[src/rtl/uart_pkg.sv]
// rtl/uart_pkg.sv - shared state encoding and line-level constants for the UART transmitter
package uart_pkg;
  typedef logic [2:0] state_t;

  localparam state_t ST_IDLE   = 3'd0;
  localparam state_t ST_START  = 3'd1;
  localparam state_t ST_DATA   = 3'd2;
  localparam state_t ST_PARITY = 3'd3;
  localparam state_t ST_STOP   = 3'd4;

  localparam logic START_BIT  = 1'b0;
  localparam logic STOP_BIT   = 1'b1;
  localparam logic IDLE_LEVEL = 1'b1;

  localparam logic PAR_EVEN = 1'b0;
  localparam logic PAR_ODD  = 1'b1;
endpackage

[src/rtl/uart_tx_frame_if.sv]
// rtl/uart_tx_frame_if.sv - payload/parity inputs and serial/busy outputs of the UART frame transmitter
interface uart_tx_frame_if #(
  parameter int DATA_WIDTH = 8
);
  logic [DATA_WIDTH-1:0] P_DATA;
  logic                  DATA_VALID;
  logic                  PAR_EN;
  logic                  PAR_TYP;
  logic                  TX_OUT;
  logic                  BUSY;

  modport master (
    output P_DATA, DATA_VALID, PAR_EN, PAR_TYP,
    input  TX_OUT, BUSY
  );

  modport slave (
    input  P_DATA, DATA_VALID, PAR_EN, PAR_TYP,
    output TX_OUT, BUSY
  );
endinterface

[src/rtl/uart_tx_serializer.sv]
// rtl/uart_tx_serializer.sv - payload shift register and bit counter; done flags the last data bit on the line
module uart_tx_serializer #(
  parameter int DATA_WIDTH = 8
) (
  input  logic                  CLK,
  input  logic                  RST,
  input  logic                  load,
  input  logic [DATA_WIDTH-1:0] load_data,
  input  logic                  shift,
  input  logic                  count,
  output logic                  bit_out,
  output logic                  done
);
  localparam int CNT_W = $clog2(DATA_WIDTH);

  logic [DATA_WIDTH-1:0] shreg_q;
  logic [CNT_W-1:0]      cnt_q;

  // Shift and count are separate so the start-bit cycle can pre-shift bit 0 without advancing the count.
  always_ff @(posedge CLK) begin
    if (!RST) begin
      shreg_q <= '0;
      cnt_q   <= '0;
    end else if (load) begin
      shreg_q <= load_data;
      cnt_q   <= '0;
    end else begin
      if (shift) shreg_q <= shreg_q >> 1;
      if (count) cnt_q <= cnt_q + CNT_W'(1);
    end
  end

  assign bit_out = shreg_q[0];
  assign done    = (cnt_q == CNT_W'(DATA_WIDTH - 1));
endmodule

[src/rtl/uart_tx_frame.sv]
// rtl/uart_tx_frame.sv - UART frame transmitter, one bit per clock
// Parity bit and PAR_EN/PAR_TYP latches are built only when UART_TX_FRAME_PARITY_EN is defined.
module uart_tx_frame
  import uart_pkg::*;
#(
  parameter int DATA_WIDTH = 8
) (
  input logic            CLK,
  input logic            RST,
  uart_tx_frame_if.slave tx_if
);
  state_t state_q, state_d;
  logic   tx_q, tx_d;
  logic   busy_q, busy_d;
  logic   ser_load, ser_shift, ser_count;
  logic   ser_bit, ser_done;

  uart_tx_serializer #(.DATA_WIDTH(DATA_WIDTH)) u_ser (
    .CLK       (CLK),
    .RST       (RST),
    .load      (ser_load),
    .load_data (tx_if.P_DATA),
    .shift     (ser_shift),
    .count     (ser_count),
    .bit_out   (ser_bit),
    .done      (ser_done)
  );

`ifdef UART_TX_FRAME_PARITY_EN
  logic par_en_q, par_q;

  // Parity is folded at acceptance since the shift register no longer holds the whole byte later.
  always_ff @(posedge CLK) begin
    if (!RST) begin
      par_en_q <= 1'b0;
      par_q    <= 1'b0;
    end else if (ser_load) begin
      par_en_q <= tx_if.PAR_EN;
      par_q    <= (^tx_if.P_DATA) ^ (tx_if.PAR_TYP == PAR_ODD);
    end
  end
`else
  logic unused_par;
  assign unused_par = tx_if.PAR_EN ^ tx_if.PAR_TYP;
`endif

  always_comb begin
    state_d   = state_q;
    tx_d      = tx_q;
    busy_d    = busy_q;
    ser_load  = 1'b0;
    ser_shift = 1'b0;
    ser_count = 1'b0;
    case (state_q)
      ST_IDLE: begin
        tx_d   = IDLE_LEVEL;
        busy_d = 1'b0;
        if (tx_if.DATA_VALID) begin
          state_d  = ST_START;
          tx_d     = START_BIT;
          busy_d   = 1'b1;
          ser_load = 1'b1;
        end
      end
      ST_START: begin
        state_d   = ST_DATA;
        tx_d      = ser_bit;
        ser_shift = 1'b1;
      end
      ST_DATA: begin
        if (ser_done) begin
`ifdef UART_TX_FRAME_PARITY_EN
          if (par_en_q) begin
            state_d = ST_PARITY;
            tx_d    = par_q;
          end else begin
            state_d = ST_STOP;
            tx_d    = STOP_BIT;
          end
`else
          state_d = ST_STOP;
          tx_d    = STOP_BIT;
`endif
        end else begin
          tx_d      = ser_bit;
          ser_shift = 1'b1;
          ser_count = 1'b1;
        end
      end
      ST_PARITY: begin
        state_d = ST_STOP;
        tx_d    = STOP_BIT;
      end
      ST_STOP: begin
        state_d = ST_IDLE;
        tx_d    = IDLE_LEVEL;
        busy_d  = 1'b0;
      end
      default: begin
        state_d = ST_IDLE;
        tx_d    = IDLE_LEVEL;
        busy_d  = 1'b0;
      end
    endcase
  end

  always_ff @(posedge CLK) begin
    if (!RST) begin
      state_q <= ST_IDLE;
      tx_q    <= IDLE_LEVEL;
      busy_q  <= 1'b0;
    end else begin
      state_q <= state_d;
      tx_q    <= tx_d;
      busy_q  <= busy_d;
    end
  end

  assign tx_if.TX_OUT = tx_q;
  assign tx_if.BUSY   = busy_q;
endmodule

[src/flat_wrapper.sv]
// flat-port wrapper written by rule: the top's interface ports become plain ports
module uart_tx_frame_flat import uart_pkg::*;
#(
  parameter int DATA_WIDTH = 8
)
  (CLK, RST, tx_if_P_DATA, tx_if_DATA_VALID, tx_if_PAR_EN, tx_if_PAR_TYP, tx_if_TX_OUT, tx_if_BUSY);
  uart_tx_frame_if #(.DATA_WIDTH(DATA_WIDTH)) tx_if_i ();
  input logic CLK;
  input logic RST;
  input wire logic [$bits(tx_if_i.P_DATA)-1:0] tx_if_P_DATA;
  input wire logic [$bits(tx_if_i.DATA_VALID)-1:0] tx_if_DATA_VALID;
  input wire logic [$bits(tx_if_i.PAR_EN)-1:0] tx_if_PAR_EN;
  input wire logic [$bits(tx_if_i.PAR_TYP)-1:0] tx_if_PAR_TYP;
  output wire logic [$bits(tx_if_i.TX_OUT)-1:0] tx_if_TX_OUT;
  output wire logic [$bits(tx_if_i.BUSY)-1:0] tx_if_BUSY;
  assign tx_if_i.P_DATA = tx_if_P_DATA;
  assign tx_if_i.DATA_VALID = tx_if_DATA_VALID;
  assign tx_if_i.PAR_EN = tx_if_PAR_EN;
  assign tx_if_i.PAR_TYP = tx_if_PAR_TYP;
  assign tx_if_TX_OUT = tx_if_i.TX_OUT;
  assign tx_if_BUSY = tx_if_i.BUSY;
  uart_tx_frame #(.DATA_WIDTH(DATA_WIDTH)) u_core (.CLK(CLK), .RST(RST), .tx_if(tx_if_i));
endmodule
[config.mk]
export PLATFORM = ihp-sg13g2
export DESIGN_NAME = uart_tx_frame_flat
export DESIGN_NICKNAME = d
export VERILOG_FILES = /design/src/rtl/uart_pkg.sv /design/src/rtl/uart_tx_frame_if.sv /design/src/rtl/uart_tx_serializer.sv /design/src/rtl/uart_tx_frame.sv /design/src/flat_wrapper.sv
export SDC_FILE = /design/constraint.sdc
export NUM_CORES = 1
export LEC_CHECK = 0
export BUFFER_PORTS_ARGS = -buffer_cell sg13g2_buf_2
export CAP_MARGIN = 25
export CORE_ASPECT_RATIO = 1.1
export CORE_UTILIZATION = 30
export DETAILED_ROUTE_END_ITERATION = 12
export HOLD_SLACK_MARGIN = 0.1
export PLACE_DENSITY = 0.54
export SYNTH_ARGS = -nofsm -noshare
export SYNTH_HDL_FRONTEND = slang
export SYNTH_SLANG_ARGS = --single-unit
[constraint.sdc]
create_clock -name CLK -period 1.72 [get_ports CLK]
set_clock_uncertainty 0.05 [all_clocks]
set_input_delay 0.172 -clock CLK [delete_from_list [all_inputs] [get_ports CLK]]
set_output_delay 0.172 -clock CLK [all_outputs]
set_load 0.02 [all_outputs]
## Word level (Yosys, flattened, before mapping)

Cells that the tools add are included.

| operators by class | value |
|---|---|
| mux-type cells | 14 |
| bitwise operators | 1 |
| eq/ne operators | 6 |
| reductions and logical operators | 5 |
| $add $sub $neg | 1 |

Operator list:

| kind | number |
|---|---|
| 8-bit 2-to-1 mux | 2 |
| 3-bit case mux with 4 select lines | 1 |
| 3-bit by 2-bit == test with 1-bit output, second input constant | 2 |
| 1-bit 2-to-1 mux | 6 |
| 3-bit 2-to-1 mux | 2 |
| 1-bit case mux with 2 select lines | 2 |
| 3-bit by 1-bit adder with 3-bit output, second input constant | 1 |
| 3-bit by 1-bit == test with 1-bit output, second input constant | 1 |
| 3-bit == test, second input constant | 1 |
| 3-bit logical NOT | 1 |
| 1-bit case mux with 3 select lines | 1 |
| 3-bit OR reduction | 1 |
| 2-bit by 1-bit != test with 1-bit output, second input constant | 1 |
| 2-bit != test, second input constant | 1 |
| 2-bit AND reduction | 1 |
| 2-bit nonzero test | 1 |
| 2-bit OR reduction | 1 |
| 1-bit NOT | 1 |

| storage, ports and cells | value |
|---|---|
| logic and storage cells | 32 |
| flip-flop bits (word level) | 16 |
| output and inout port bits | 2 |

## Depth between registers and ports, before layout

Gate-level depths: netlist of run 1.

| depth | value |
|---|---|
| depth after elaboration | 5 |
| gate-level depth with buffers | 5 |
| gate-level depth less buffers | 4 |

## Hierarchy

Synthesis of run 1 repeated with hierarchy kept, for this count alone.

| second synthesis, totals | value |
|---|---|
| cell total of the unflattened synthesis | 84 |
| area, all modules | 1469.6 um^2 |

Modules (own cells, without submodules):

| module | seq. area each (um^2) | cells each | area each (um^2) | times used |
|---|---|---|---|---|
| uart_tx_serializer | 538.9 | 58 | 1034.2 | 1 |
| uart_tx_frame | 244.9 | 26 | 435.4 | 1 |

## Least setup slack after synthesis of run 1

No wires, ideal clock.

| timing | value |
|---|---|
| path kind | register to register |
| start point | register u_core.state_q[1] |
| end point | register u_core.u_ser.shreg_q[0] |
| path slack | 798 ps |
| required time | 1540 ps |
| buffers on the path | 1 |
| arrival | 742 ps |
| clock period less this slack | 922 ps |
| stages on the path, launching flop included | 6 |
| path through | dfrbpq_1 -> buf_16 -> and2_1 -> nor4_2 -> nor2_1 -> nor3_1 |

| on the way | value |
|---|---|
| word-level cells in the longest chain between the ends | 3 |
| elaborated cells on any way between the ends | 7 |
| classes of those cells | eq/ne (2); mux (3); reduce/logical (2) |

Ends and longest elaborated chain:

| element | line | text |
|---|---|---|
| from (decl) | uart_tx_frame.sv:12 | `state_t state_q, state_d;` |
| from (signal assigned) | uart_tx_frame.sv:113 | `state_q <= state_d;` |
| 3-bit by 2-bit == test with 1-bit output (tied with other cells) | uart_tx_frame.sv:54 | `case (state_q)` |
| 1-bit case mux with 2 select lines / 1-bit 2-to-1 mux (equally long branches) | uart_tx_frame.sv:54 |  |
| 2-bit nonzero test (no line) / 8-bit 2-to-1 mux (equally long branches) | n/a |  |
| to (signal assigned) | uart_tx_serializer.sv:25 | `shreg_q <= load_data;` |
| to (signal assigned) | uart_tx_serializer.sv:28 | `if (shift) shreg_q <= shreg_q >> 1;` |
| to (decl) | uart_tx_serializer.sv:16 | `logic [DATA_WIDTH-1:0] shreg_q;` |

Parallel ways exist; a longest one is shown, timed or not.
A chain may end at the register's enable or synchronous reset.

## Worst setup path in the final report of run 1

| timing | value |
|---|---|
| start point | register u_core.state_q[2] |
| end point | register u_core.u_ser.shreg_q[0] |

Same word-level chain as after synthesis.

==> impl_summary.txt, run 1 <==
----------------------------------------------------
[Run status]
  Result of the run ... finished clean

[STA]
  Hold slack ... 0.139 ns
  Transition time of the tightest slew-check pin ... 0.356 ns
  Max-slew headroom ... 0.858
  Max Clock Freq ... 815 MHz
  Final critical delay including setup and external delays ... 1.23 ns
  Share of the clock period used by the worst path after layout ... 0.714
  Fin Setup TNS ... 0 ns
  Setup Viol. Count Final ... 0
  Pins over their fanout limit ... 0
  RSZ-0062 raised after global routing ... no
  Final hold viol count ... 0
  Slew Limit Fails ... 0

[Critical path]
  Critical path class ... flop to flop
  Number of buffers and inverters on the critical path ... 2
  Worst path top cell family by delay ... simple AND/OR/NAND/NOR gates
  Critical Path Start Type ... flop
  Launch point of the worst reg-to-reg path ... u_core.state_q[2]
  Required time worst endpoint ... 1.73 ns
  Max incr delay on CP ... 0.24 ns
  Cell seen most often among critical-path stages ... sg13g2_buf_1
  Beginning of the critical path ... u_core.state_q[2]
  Category of the worst setup path capture point ... flop
  Arrival time worst endpoint ... 1.24 ns
  Critical-path top delay cell ... sg13g2_dfrbpq_1
  Max Fanout on Critical Path ... 7
  Ordered cell list for the critical path ... buf_1 > nor2_1 > nand2_2 > buf_1 > o21ai_1 > nor3_1

[Place]
  Port Buf Inserts ... 12
  GPL Wtd Cong ... 0.459
  HPWL reported at the end of detailed placement ... 1.78 mm
  Total placed instance area ... 1670 sq um

[Floorplanning]
  Number of tap instances ... 0
  Row Count ... 19
  Initial standard-cell utilization of the core ... 0.310
  Ports ... 15
  Core Area ... 4760 sq um
  Die Ht ... 109 microns
  Overall die width ... 102 microns
  Full die area ... 11100 sq um

[Power]
  Leakage power ... 191 nW
  PwrDens ... 469 nW/um^2
  Total power ... 0.817 mW
  Reg power frac ... 0.673
  Internal power ... 0.677 mW
  Worst vdd ir ... 1320 uV
  Switching part of the total power ... 0.171
  Combinational Power Share ... 0.096
  Sw Pwr ... 0.139 mW
  Relative contribution of the clock network to total power ... 0.230

[Detailed routing]
  DR vias ... 630
  Remaining routing DRC violations ... 0
  Total Metal4 wirelength after detailed routing ... 23 microns
  DR vias/cell ... 5.12
  Routed wire length ... 2.32 mm
  Metal3 WL ... 979 microns
  Number of DRC markers in iteration 0 ... 51
  Number of nets with antenna violations after detailed routing ... 0
  Count of TritonRoute iterations in the first routing pass ... 4
  DRT Metal2 WL ... 1.32 mm
  Avg WL per Cell ... 18.9 microns

[Clocking]
  Gates resized, CTS repair ... 0
  Clock transition at the registers of the reported paths ... 0.04 ns
  CTS tree ... done
  Clock network latency to the later pin of the worst-skew pair ... 0.18 ns
  Max H-tree Level ... 2
  Clock Tree Buf Depth ... 2
  CTS buffer count ... 5
  CTS root buffer ... sg13g2_buf_4
  Number of sinks driven by the clock tree ... 16
  Quantity of hold-fixing buffers added after cts ... 0
  Post-CTS Setup Repair Bufs ... 0

[Final layout]
  Post-layout nets ... 138
  Synth-to-layout area growth ... 17.9%
  Post-route cell area ... 1740 sq um
  Diode insertion count for antenna repair ... 0
  Proportion of layout cells with a drive suffix above 1 ... 0.171
  Fill cell instance count of the final layout ... 329

[Global routing]
  Total GRT Usage ... 0.0340
  Number of global-route vias before repair ... 666
  Number of antenna violations at the first check in global routing ... 0
  First-pass GRT wire length ... 3.88 mm
  Pin count of the biggest net entering global routing ... 9
  GRT overflow ... 0

[Run]
  Number of violations of the max-capacitance limit ... 0

[Logic synthesis]
  Synth Instances ... 89
  Cell Area, Synth ... 1480 sq um
  Most frequently used flop master after synthesis ... sg13g2_dfrbpq_1
  Average instance area after synthesis ... 16.6 sq um
  Yosys synthesis warning count ... 1
  Synth unique cells ... 21
  Area fraction of the dominant cell type after synthesis ... 0.531
  Cell types with the highest counts after synthesis ... sg13g2_dfrbpq_1, sg13g2_nor3_1, sg13g2_nor2_1, sg13g2_o21ai_1, sg13g2_nor2b_1
  Share of synthesized area occupied by flip-flops and latches ... 0.531
  Total of flip-flops plus latches after synthesis ... 16
  Biggest area consumer among synthesized cells ... sg13g2_dfrbpq_1
  Largest cells by area after synthesis ... sg13g2_dfrbpq_1, sg13g2_nor3_1, sg13g2_o21ai_1

[Min path]
  Type of the worst min-delay path ... primary input to flop
  Worst min-delay path startpoint ... tx_if_P_DATA[7]

----------------------------------------------------
[worst paths after layout]
kind                            slack (ns)  cells past startpoint                      end
worst max-delay path                  0.49                      6  u_core.u_ser.shreg_q[0]
worst min-delay path                  0.14                      3  u_core.u_ser.shreg_q[7]
worst max register to register        0.49                      6  u_core.u_ser.shreg_q[0]
worst min register to register        0.26                      2        u_core.tx_if.BUSY
[logic make-up after synthesis]
logic type	count (synthesis)	synth area share
compound gates	16	0.102
other cells	1	0.00491
flops	16	0.531
buf+inv	7	0.0565
mux	1	0.0123
simple gates	48	0.294
[through the flow]
stage	cells	worst slack, ns	util
6_report	123	0.493	0.366
4_1_cts	123	0.469	0.366
2_1_floorplan	104	0.798	-
3_5_place_dp	118	0.494	0.351
5_1_grt	123	0.361	0.366
3_3_place_gp	118	0.524	0.351
[state kept, by name (all words and copies together), names as in the netlist]
name and cells:
u_core.u_ser.shreg_q 8, u_core.u_ser.cnt_q 3, u_core.state_q 3, u_core.tx_if.BUSY 1
u_core.tx_if.TX_OUT 1
[power by group through the flow]
stage | logic (mW) | registers (mW) | clock network, mW
after floorplan | 0.0576 | 0.555 | 0
after global placement | 0.0779 | 0.555 | 0
after detailed placement | 0.0788 | 0.555 | 0
after CTS | 0.0794 | 0.550 | 0.199
after global routing | 0.0902 | 0.553 | 0.214
final | 0.0786 | 0.550 | 0.188
[layout by cell type, fill, tap and decap left out, drive strengths merged]
cell type / instances
o21ai: 11
a21oi: 5
nand2b: 3
nor2: 11
nand3: 4
nor3: 16
and2: 2
nor4: 1
nor2b: 5
nand2: 4
inv: 4
buf: 22
tiehi: 16
mux2: 1
and4: 1
nand4: 1
dfrbpq: 16
[metal layers]
layer / vias to the layer above / share of wire / GRT usage
Metal1: 373 / - / -
Metal2: 253 / 0.57 / 0.0877
Metal3: 4 / 0.42 / 0.0528
Metal4: 0 / 0.0099 / 0
Metal5: - / 0 / 0
[final cells by class]
type | instances | area [sq um] | area share
clock buffer | 5 | 72.6 | 0.0417
multi-input combinational | 65 | 602 | 0.346
sequential | 16 | 784 | 0.450
timing repair buffer | 17 | 145 | 0.0833
tie | 16 | 116 | 0.0667
inverter | 4 | 21.8 | 0.0125
[tightest hold or removal path, cell delays in order]
cell	delay [ns]
sg13g2_buf_2	0.06
sg13g2_nand3_1	0.04
sg13g2_a21oi_1	0.06
No activity file was read; power rests on OpenSTA's default activity.
==> inputs of run 2 (changes only) <==
clock period = 1.2 ns   (was 1.72 ns; I/O delays follow)
==> impl_summary.txt, run 2 (same netlist as run 1, synthesis figures left out) <==
----------------------------------------------------
[Detailed routing]
  Number of nets with antenna violations after detailed routing ... 0 (unchanged)
  DR vias ... 673 (+6.8%)
  Count of TritonRoute iterations in the first routing pass ... 3 (-1)
  Routed wire length ... 2.43 mm (+4.6%)
  Total Metal4 wirelength after detailed routing ... 24 microns (+4.3%)
  DRT Metal2 WL ... 1.40 mm (+6.5%)
  Number of DRC markers in iteration 0 ... 48 (-5.9%)
  Remaining routing DRC violations ... 0 (unchanged)
  DR vias/cell ... 5.06 (-1.2%)
  Metal3 WL ... 997 microns (+1.8%)
  Avg WL per Cell ... 18.2 microns (-3.3%)

[Floorplanning]
  Die Ht ... 109 microns (unchanged)
  Number of tap instances ... 0 (unchanged)
  Core Area ... 4760 sq um (unchanged)
  Ports ... 15 (unchanged)
  Overall die width ... 102 microns (unchanged)
  Row Count ... 19 (unchanged)
  Full die area ... 11100 sq um (unchanged)
  Initial standard-cell utilization of the core ... 0.310 (unchanged)

[Power]
  Leakage power ... 186 nW (-2.4%)
  Reg power frac ... 0.661 (-0.012)
  PwrDens ... 639 nW/um^2 (+36%)
  Sw Pwr ... 0.209 mW (+50%)
  Combinational Power Share ... 0.108 (+0.012)
  Switching part of the total power ... 0.175 (+0.00443)
  Worst vdd ir ... 2150 uV (+62%)
  Internal power ... 0.985 mW (+46%)
  Relative contribution of the clock network to total power ... 0.231 (about the same)

[Critical path]
  Critical path class ... flop to flop
  Arrival time worst endpoint ... 1.07 ns (-0.17 ns)
  Max Fanout on Critical Path ... 6 (-1)
  Required time worst endpoint ... 1.21 ns (-0.52 ns)
  Category of the worst setup path capture point ... flop
  Critical Path Start Type ... flop

[Clocking]
  Clock network latency to the later pin of the worst-skew pair ... 0.18 ns (about the same)
  Clock Tree Buf Depth ... 2 (unchanged)
  Number of sinks driven by the clock tree ... 16 (unchanged)
  Gates resized, CTS repair ... 0 (unchanged)
  CTS tree ... done
  Max H-tree Level ... 2 (unchanged)
  CTS buffer count ... 5 (unchanged)
  Clock transition at the registers of the reported paths ... 0.04 ns (about the same)
  CTS root buffer ... sg13g2_buf_4

[STA]
  Final critical delay including setup and external delays ... 1.06 ns (-0.170 ns)
  Pins over their fanout limit ... 0 (unchanged)
  RSZ-0062 raised after global routing ... no
  Fin Setup TNS ... 0 ns (unchanged)
  Transition time of the tightest slew-check pin ... 0.225 ns (-0.131 ns)
  Final hold viol count ... 0 (unchanged)
  Setup Viol. Count Final ... 0 (unchanged)
  Slew Limit Fails ... 0 (unchanged)
  Share of the clock period used by the worst path after layout ... 0.881 (+0.168)
  Max Clock Freq ... 945 MHz (+16%)
  Max-slew headroom ... 0.910 (+0.0521)

[Min path]
  Type of the worst min-delay path ... primary input to flop

[Final layout]
  Diode insertion count for antenna repair ... 0 (unchanged)
  Most frequent cells in the layout ... sg13g2_nor3_1, sg13g2_dfrbpq_1, sg13g2_tiehi
  Synth-to-layout area growth ... 26.7%
  Post-layout nets ... 148 (+7.2%)
  Post-route cell area ... 1870 sq um (+7.4%)
  Most flop-heavy register ... u_core.u_ser.shreg_q
  Proportion of layout cells with a drive suffix above 1 ... 0.165 (-0.00532)
  Largest registers ... u_core.u_ser.shreg_q (8), u_core.state_q (3), u_core.u_ser.cnt_q (3)
  Number of flip-flops under the largest register name ... 8 (unchanged)

[Place]
  Port Buf Inserts ... 12 (unchanged)
  GPL Wtd Cong ... 0.464 (+0.91%)
  Total placed instance area ... 1680 sq um (+0.43%)
  HPWL reported at the end of detailed placement ... 1.82 mm (+2.4%)

[Global routing]
  Number of global-route vias before repair ... 685 (+2.9%)
  Number of antenna violations at the first check in global routing ... 0 (unchanged)
  Total GRT Usage ... 0.0327 (-0.00130)
  Pin count of the biggest net entering global routing ... 9 (unchanged)
  First-pass GRT wire length ... 3.82 mm (-1.5%)
  GRT overflow ... 0 (unchanged)

[Run]
  Number of violations of the max-capacitance limit ... 0 (unchanged)

[Run status]
  Result of the run ... finished clean

----------------------------------------------------
## run 2: changes by cell type in the layout (fill, tap and decap cells not counted), sizes merged
cell         before  now
dlygate4sd3       0    6
buf              22   26
## run 2: repair_timing
action / in CTS / in global routing
setup buffers: 0 / 3
hold buffers: 6 / 0
setup endpoints to repair: 0 / 1
hold endpoints to repair: 6 / 0
## run 2: per-layer routing
metal,vias up,share of wire,track usage
Metal4,0,0.0099,0
Metal2,275,0.58,0.0890
Metal1,394,-,-
Metal3,4,0.41,0.0473
Metal5,-,0,0
## run 2: final timing paths
| kind | from | endpoint | slack (ns) | cells past startpoint |
|---|---|---|---|---|
| hold reg to reg | u_core.tx_if.BUSY | u_core.tx_if.BUSY | 0.25 | 2 |
| hold / removal | tx_if_P_DATA[0] | u_core.u_ser.shreg_q[0] | 0.10 | 3 |
| setup / recovery | u_core.state_q[2] | u_core.u_ser.shreg_q[3] | 0.14 | 5 |
| setup reg to reg | u_core.state_q[2] | u_core.u_ser.shreg_q[3] | 0.14 | 5 |
## run 2: power groups by stage
| stage | logic (mW) | registers, mW | clock network, mW |
|---|---|---|---|
| 2_1_floorplan | 0.0825 | 0.796 | 0 |
| 3_3_place_gp | 0.111 | 0.797 | 0 |
| 3_5_place_dp | 0.113 | 0.798 | 0 |
| 4_1_cts | 0.126 | 0.790 | 0.282 |
| 5_1_grt | 0.146 | 0.793 | 0.302 |
| 6_report | 0.129 | 0.790 | 0.276 |
## run 2: final cells by class
type	instances	area, sq um
tie cells	16	116
flip-flops and latches	16	784
fillers	316	2890
clock buffers	5	72.6
multi-input cells	65	602
inverters	4	21.8
repair buffers	27	274
## run 2: per-stage QoR
step	cells	utilization	power, mW	hold slack, ns	worst slack, ns
after global placement	119	0.352	0.908	0.245	0.155
after floorplan	104	-	0.878	0.180	0.278
after detailed placement	119	0.352	0.911	0.248	0.0986
final	133	0.393	1.19	0.102	0.142
after global routing	133	0.393	1.24	0.102	0.0170
after CTS	130	0.388	1.20	0.100	0.0863
## run 2: worst max-delay path: stages, from the launching register on
cell and delay (ns):
sg13g2_dfrbpq_1 0.23, sg13g2_nor2_1 0.22, sg13g2_nand2_2 0.11, sg13g2_buf_1 0.14, sg13g2_o21ai_1 0.12, sg13g2_nor3_1 0.06
==> inputs of run 3 (changes only) <==
SYNTH_HIERARCHICAL = 1   (was default)
==> impl_summary.txt, run 3 <==
----------------------------------------------------
[Clocking]
  CTS tree ... done
  Clock Tree Buf Depth ... 2 (unchanged)
  Clock network latency to the later pin of the worst-skew pair ... 0.18 ns (about the same)
  CTS buffer count ... 5 (unchanged)
  Clock transition at the registers of the reported paths ... 0.04 ns (about the same)
  Post-CTS Setup Repair Bufs ... 0 (unchanged)
  CTS root buffer ... sg13g2_buf_4
  Number of sinks driven by the clock tree ... 16 (unchanged)
  Max H-tree Level ... 2 (unchanged)

[Critical path]
  Reg-to-reg slack, setup ... 0.14 ns (about the same)
  Launch point of the worst reg-to-reg path ... u_core/u_ser/cnt_q[0]
  Category of the worst setup path capture point ... flop
  Critical Path Start Type ... flop
  Endpoint of the worst register-to-register path ... u_core/u_ser/shreg_q[5]
  Max Fanout on Critical Path ... 7 (+1)
  Arrival time worst endpoint ... 1.06 ns (about the same)
  Critical path class ... flop to flop
  Required time worst endpoint ... 1.20 ns (about the same)
  Beginning of the critical path ... u_core/u_ser/cnt_q[0]
  Reg2reg path depth ... 8 (+3)

[Global routing]
  Total GRT Usage ... 0.0297 (-0.00292)
  First-pass GRT wire length ... 3.51 mm (-8.3%)
  GRT overflow ... 0 (unchanged)
  Number of global-route vias before repair ... 654 (-4.5%)
  Metal4 global-route usage ... 0 (unchanged)
  Global routing Metal3 resource utilization ... 0.0488 (+0.00149)
  Most Used Layer, Global Route ... Metal2
  Pin count of the biggest net entering global routing ... 9 (unchanged)
  Global routing Metal2 resource utilization ... 0.0733 (-0.0157)
  Number of antenna violations at the first check in global routing ... 0 (unchanged)

[Logic synthesis]
  Largest cells by area after synthesis ... sg13g2_dfrbpq_1, sg13g2_o21ai_1, sg13g2_a21oi_1
  Cell types with the highest counts after synthesis ... sg13g2_dfrbpq_1, sg13g2_o21ai_1, sg13g2_a21oi_1
  Average instance area after synthesis ... 17.5 sq um (+5.4%)
  Share of synthesized area occupied by flip-flops and latches ... 0.533 (+0.00265)
  Total of flip-flops plus latches after synthesis ... 16 (unchanged)
  Area fraction of the dominant cell type after synthesis ... 0.533 (+0.00265)
  Yosys synthesis warning count ... 5 (+4)
  Synth unique cells ... 25 (+19%)
  Most frequently used flop master after synthesis ... sg13g2_dfrbpq_1
  Synth Instances ... 84 (-5.6%)
  Cell Area, Synth ... 1470 sq um (-0.49%)
  Biggest area consumer among synthesized cells ... sg13g2_dfrbpq_1

[Final layout]
  Proportion of layout cells with a drive suffix above 1 ... 0.246 (+0.0807)
  Largest registers ... u_core/u_ser/shreg_q (8), u_core/state_q (3), u_core/u_ser/cnt_q (3)
  Number of flip-flops under the largest register name ... 8 (unchanged)
  Post-layout nets ... 145 (-2.0%)
  Most flop-heavy register ... u_core/u_ser/shreg_q
  Most frequent cells in the layout ... sg13g2_o21ai_1, sg13g2_tiehi, sg13g2_dfrbpq_1
  Synth-to-layout area growth ... 31.1%
  Core occupancy in the finished layout ... 0.405 (+0.0118)
  Diode insertion count for antenna repair ... 0 (unchanged)

[Floorplanning]
  Overall die width ... 102 microns (-0.16%)
  Full die area ... 11000 sq um (-0.33%)
  Row Count ... 19 (unchanged)
  Die Ht ... 108 microns (-0.17%)
  Core Area ... 4760 sq um (unchanged)
  Ports ... 15 (unchanged)
  Number of tap instances ... 0 (unchanged)
  Initial standard-cell utilization of the core ... 0.309 (-0.00153)

[STA]
  Share of the clock period used by the worst path after layout ... 0.885 (+0.00308)
  Max Clock Freq ... 942 MHz (-0.35%)
  Fin Setup TNS ... 0 ns (unchanged)
  RSZ-0062 raised after global routing ... no
  Slew Limit Fails ... 0 (unchanged)
  Max-slew headroom ... 0.939 (+0.0290)
  Setup Viol. Count Final ... 0 (unchanged)
  Hold slack ... 0.160 ns (+0.0577 ns)
  Pins over their fanout limit ... 0 (unchanged)
  Final hold viol count ... 0 (unchanged)
  Final critical delay including setup and external delays ... 1.06 ns (+0.00369 ns)
  Transition time of the tightest slew-check pin ... 0.153 ns (-0.0728 ns)

[Place]
  GPL Wtd Cong ... 0.473 (+1.9%)
  Port Buf Inserts ... 12 (unchanged)
  HPWL reported at the end of detailed placement ... 1.65 mm (-9.0%)

[Power]
  PwrDens ... 634 nW/um^2 (-0.68%)
  Internal power ... 1.01 mW (+2.8%)
  Worst vdd ir ... 3660 uV (+71%)
  Switching part of the total power ... 0.171 (-0.00439)
  Leakage power ... 185 nW (-0.57%)
  Total power ... 1.22 mW (+2.3%)
  Relative contribution of the clock network to total power ... 0.220 (-0.011)
  Sw Pwr ... 0.209 mW (-0.26%)
  Reg power frac ... 0.646 (-0.015)
  Combinational Power Share ... 0.134 (+0.026)

[Detailed routing]
  DR vias/cell ... 4.95 (-2.3%)
  DR vias ... 643 (-4.5%)
  Routed wire length ... 2.11 mm (-13%)
  Number of nets with antenna violations after detailed routing ... 0 (unchanged)
  Number of DRC markers in iteration 0 ... 18 (-63%)
  Avg WL per Cell ... 16.2 microns (-11%)
  Remaining routing DRC violations ... 0 (unchanged)
  Count of TritonRoute iterations in the first routing pass ... 4 (+1)

[Min path]
  Type of the worst min-delay path ... primary input to flop
  Worst min-delay path startpoint ... tx_if_DATA_VALID
  Hold Crit Depth ... 4 (+1)
  Endpoint of the worst hold-timing path ... u_core/state_q[0]

[Run status]
  Result of the run ... finished clean

[Run]
  Number of violations of the max-capacitance limit ... 0 (unchanged)

----------------------------------------------------
==> run 3: cell types whose count changed in the layout (fill, tap and decap cells not counted), moves of 3 or more <==
cell,change
sg13g2_nand2b_1,+3
sg13g2_nor3_1,-16
sg13g2_nand3_1,-3
sg13g2_a21oi_1,+5
sg13g2_nor2b_1,-3
sg13g2_o21ai_1,+5
sg13g2_dlygate4sd3_1,+3
sg13g2_buf_1,-3
sg13g2_nor2_1,-4
==> run 3: logic make-up (layout without fill, tap and decap cells) <==
family | after synthesis | count (layout) | share of synthesized area
xor gates and xnor gates | 3 | 3 | 0.0296
other | 2 | 16 | 0.00988
AOI/OAI and AO/OA | 28 | 28 | 0.178
buffers and inverters | 8 | 40 | 0.0728
and+or+nand+nor | 27 | 27 | 0.177
DFF | 16 | 16 | 0.533
==> run 3: metal layers <==
metal   wire [microns]  vias to the layer above
Metal2            1170                      266
Metal4              19                        0
Metal1               -                      373
Metal3             914                        4
Metal5               0                        -
==> run 3: per-stage QoR <==
step | cell area [sq um] | cells | worst slack, ns
finish | 1930 | 130 | 0.139
global route | 1930 | 130 | 0.00486
global placement | 1690 | 116 | 0.0804
floorplan | 1570 | 98 | 0.114
detailed placement | 1690 | 116 | 0.0610
CTS | 1910 | 130 | 0.0546
==> run 3: power by group through the flow <==
stage	Sequential, mW	Combinational, mW	Clock (mW)
2_1_floorplan	0.797	0.110	0
3_3_place_gp	0.796	0.140	0
3_5_place_dp	0.797	0.142	0
4_1_cts	0.789	0.160	0.282
5_1_grt	0.793	0.185	0.307
6_report	0.790	0.164	0.268
==> run 3: repair_timing <==
item                                    in CTS  in global routing
hold buffers                                 9                  0
resized for setup                            0                  6
endpoints found under the setup margin       0                  7
endpoints found under the hold margin       11                  0
==> run 3: layout make-up <==
| cell class | instances | area, sq um |
|---|---|---|
| Inverter | 5 | 45.4 |
| Timing Repair Buffer | 30 | 339 |
| Sequential cell | 16 | 786 |
| Clock buffer | 5 | 72.6 |
| Fill cell | 313 | 2830 |
| Multi-Input combinational cell | 58 | 568 |
| Tie cell | 16 | 116 |
==> run 3: worst max-delay path, cell delays in order, from the launching register on <==
cell	delay [ns]
sg13g2_dfrbpq_1	0.22
sg13g2_and3_2	0.17
sg13g2_inv_1	0.04
sg13g2_a21oi_1	0.10
sg13g2_nor2_2	0.07
sg13g2_buf_2	0.11
sg13g2_nand2b_1	0.05
sg13g2_o21ai_1	0.05
sg13g2_a21oi_1	0.08
==> run 3: worst max-delay path by stage <==
stage / to / slack [ns] / cells after the start
4_1_cts: u_core/u_ser/shreg_q[1] / 0.05 / 7
2_1_floorplan: u_core/u_ser/shreg_q[2] / 0.11 / 7
6_report: u_core/u_ser/shreg_q[5] / 0.14 / 8
3_5_place_dp: u_core/u_ser/shreg_q[1] / 0.06 / 7
3_3_place_gp: u_core/u_ser/shreg_q[1] / 0.08 / 7
5_1_grt: u_core/u_ser/shreg_q[0] / 0.005 / 8
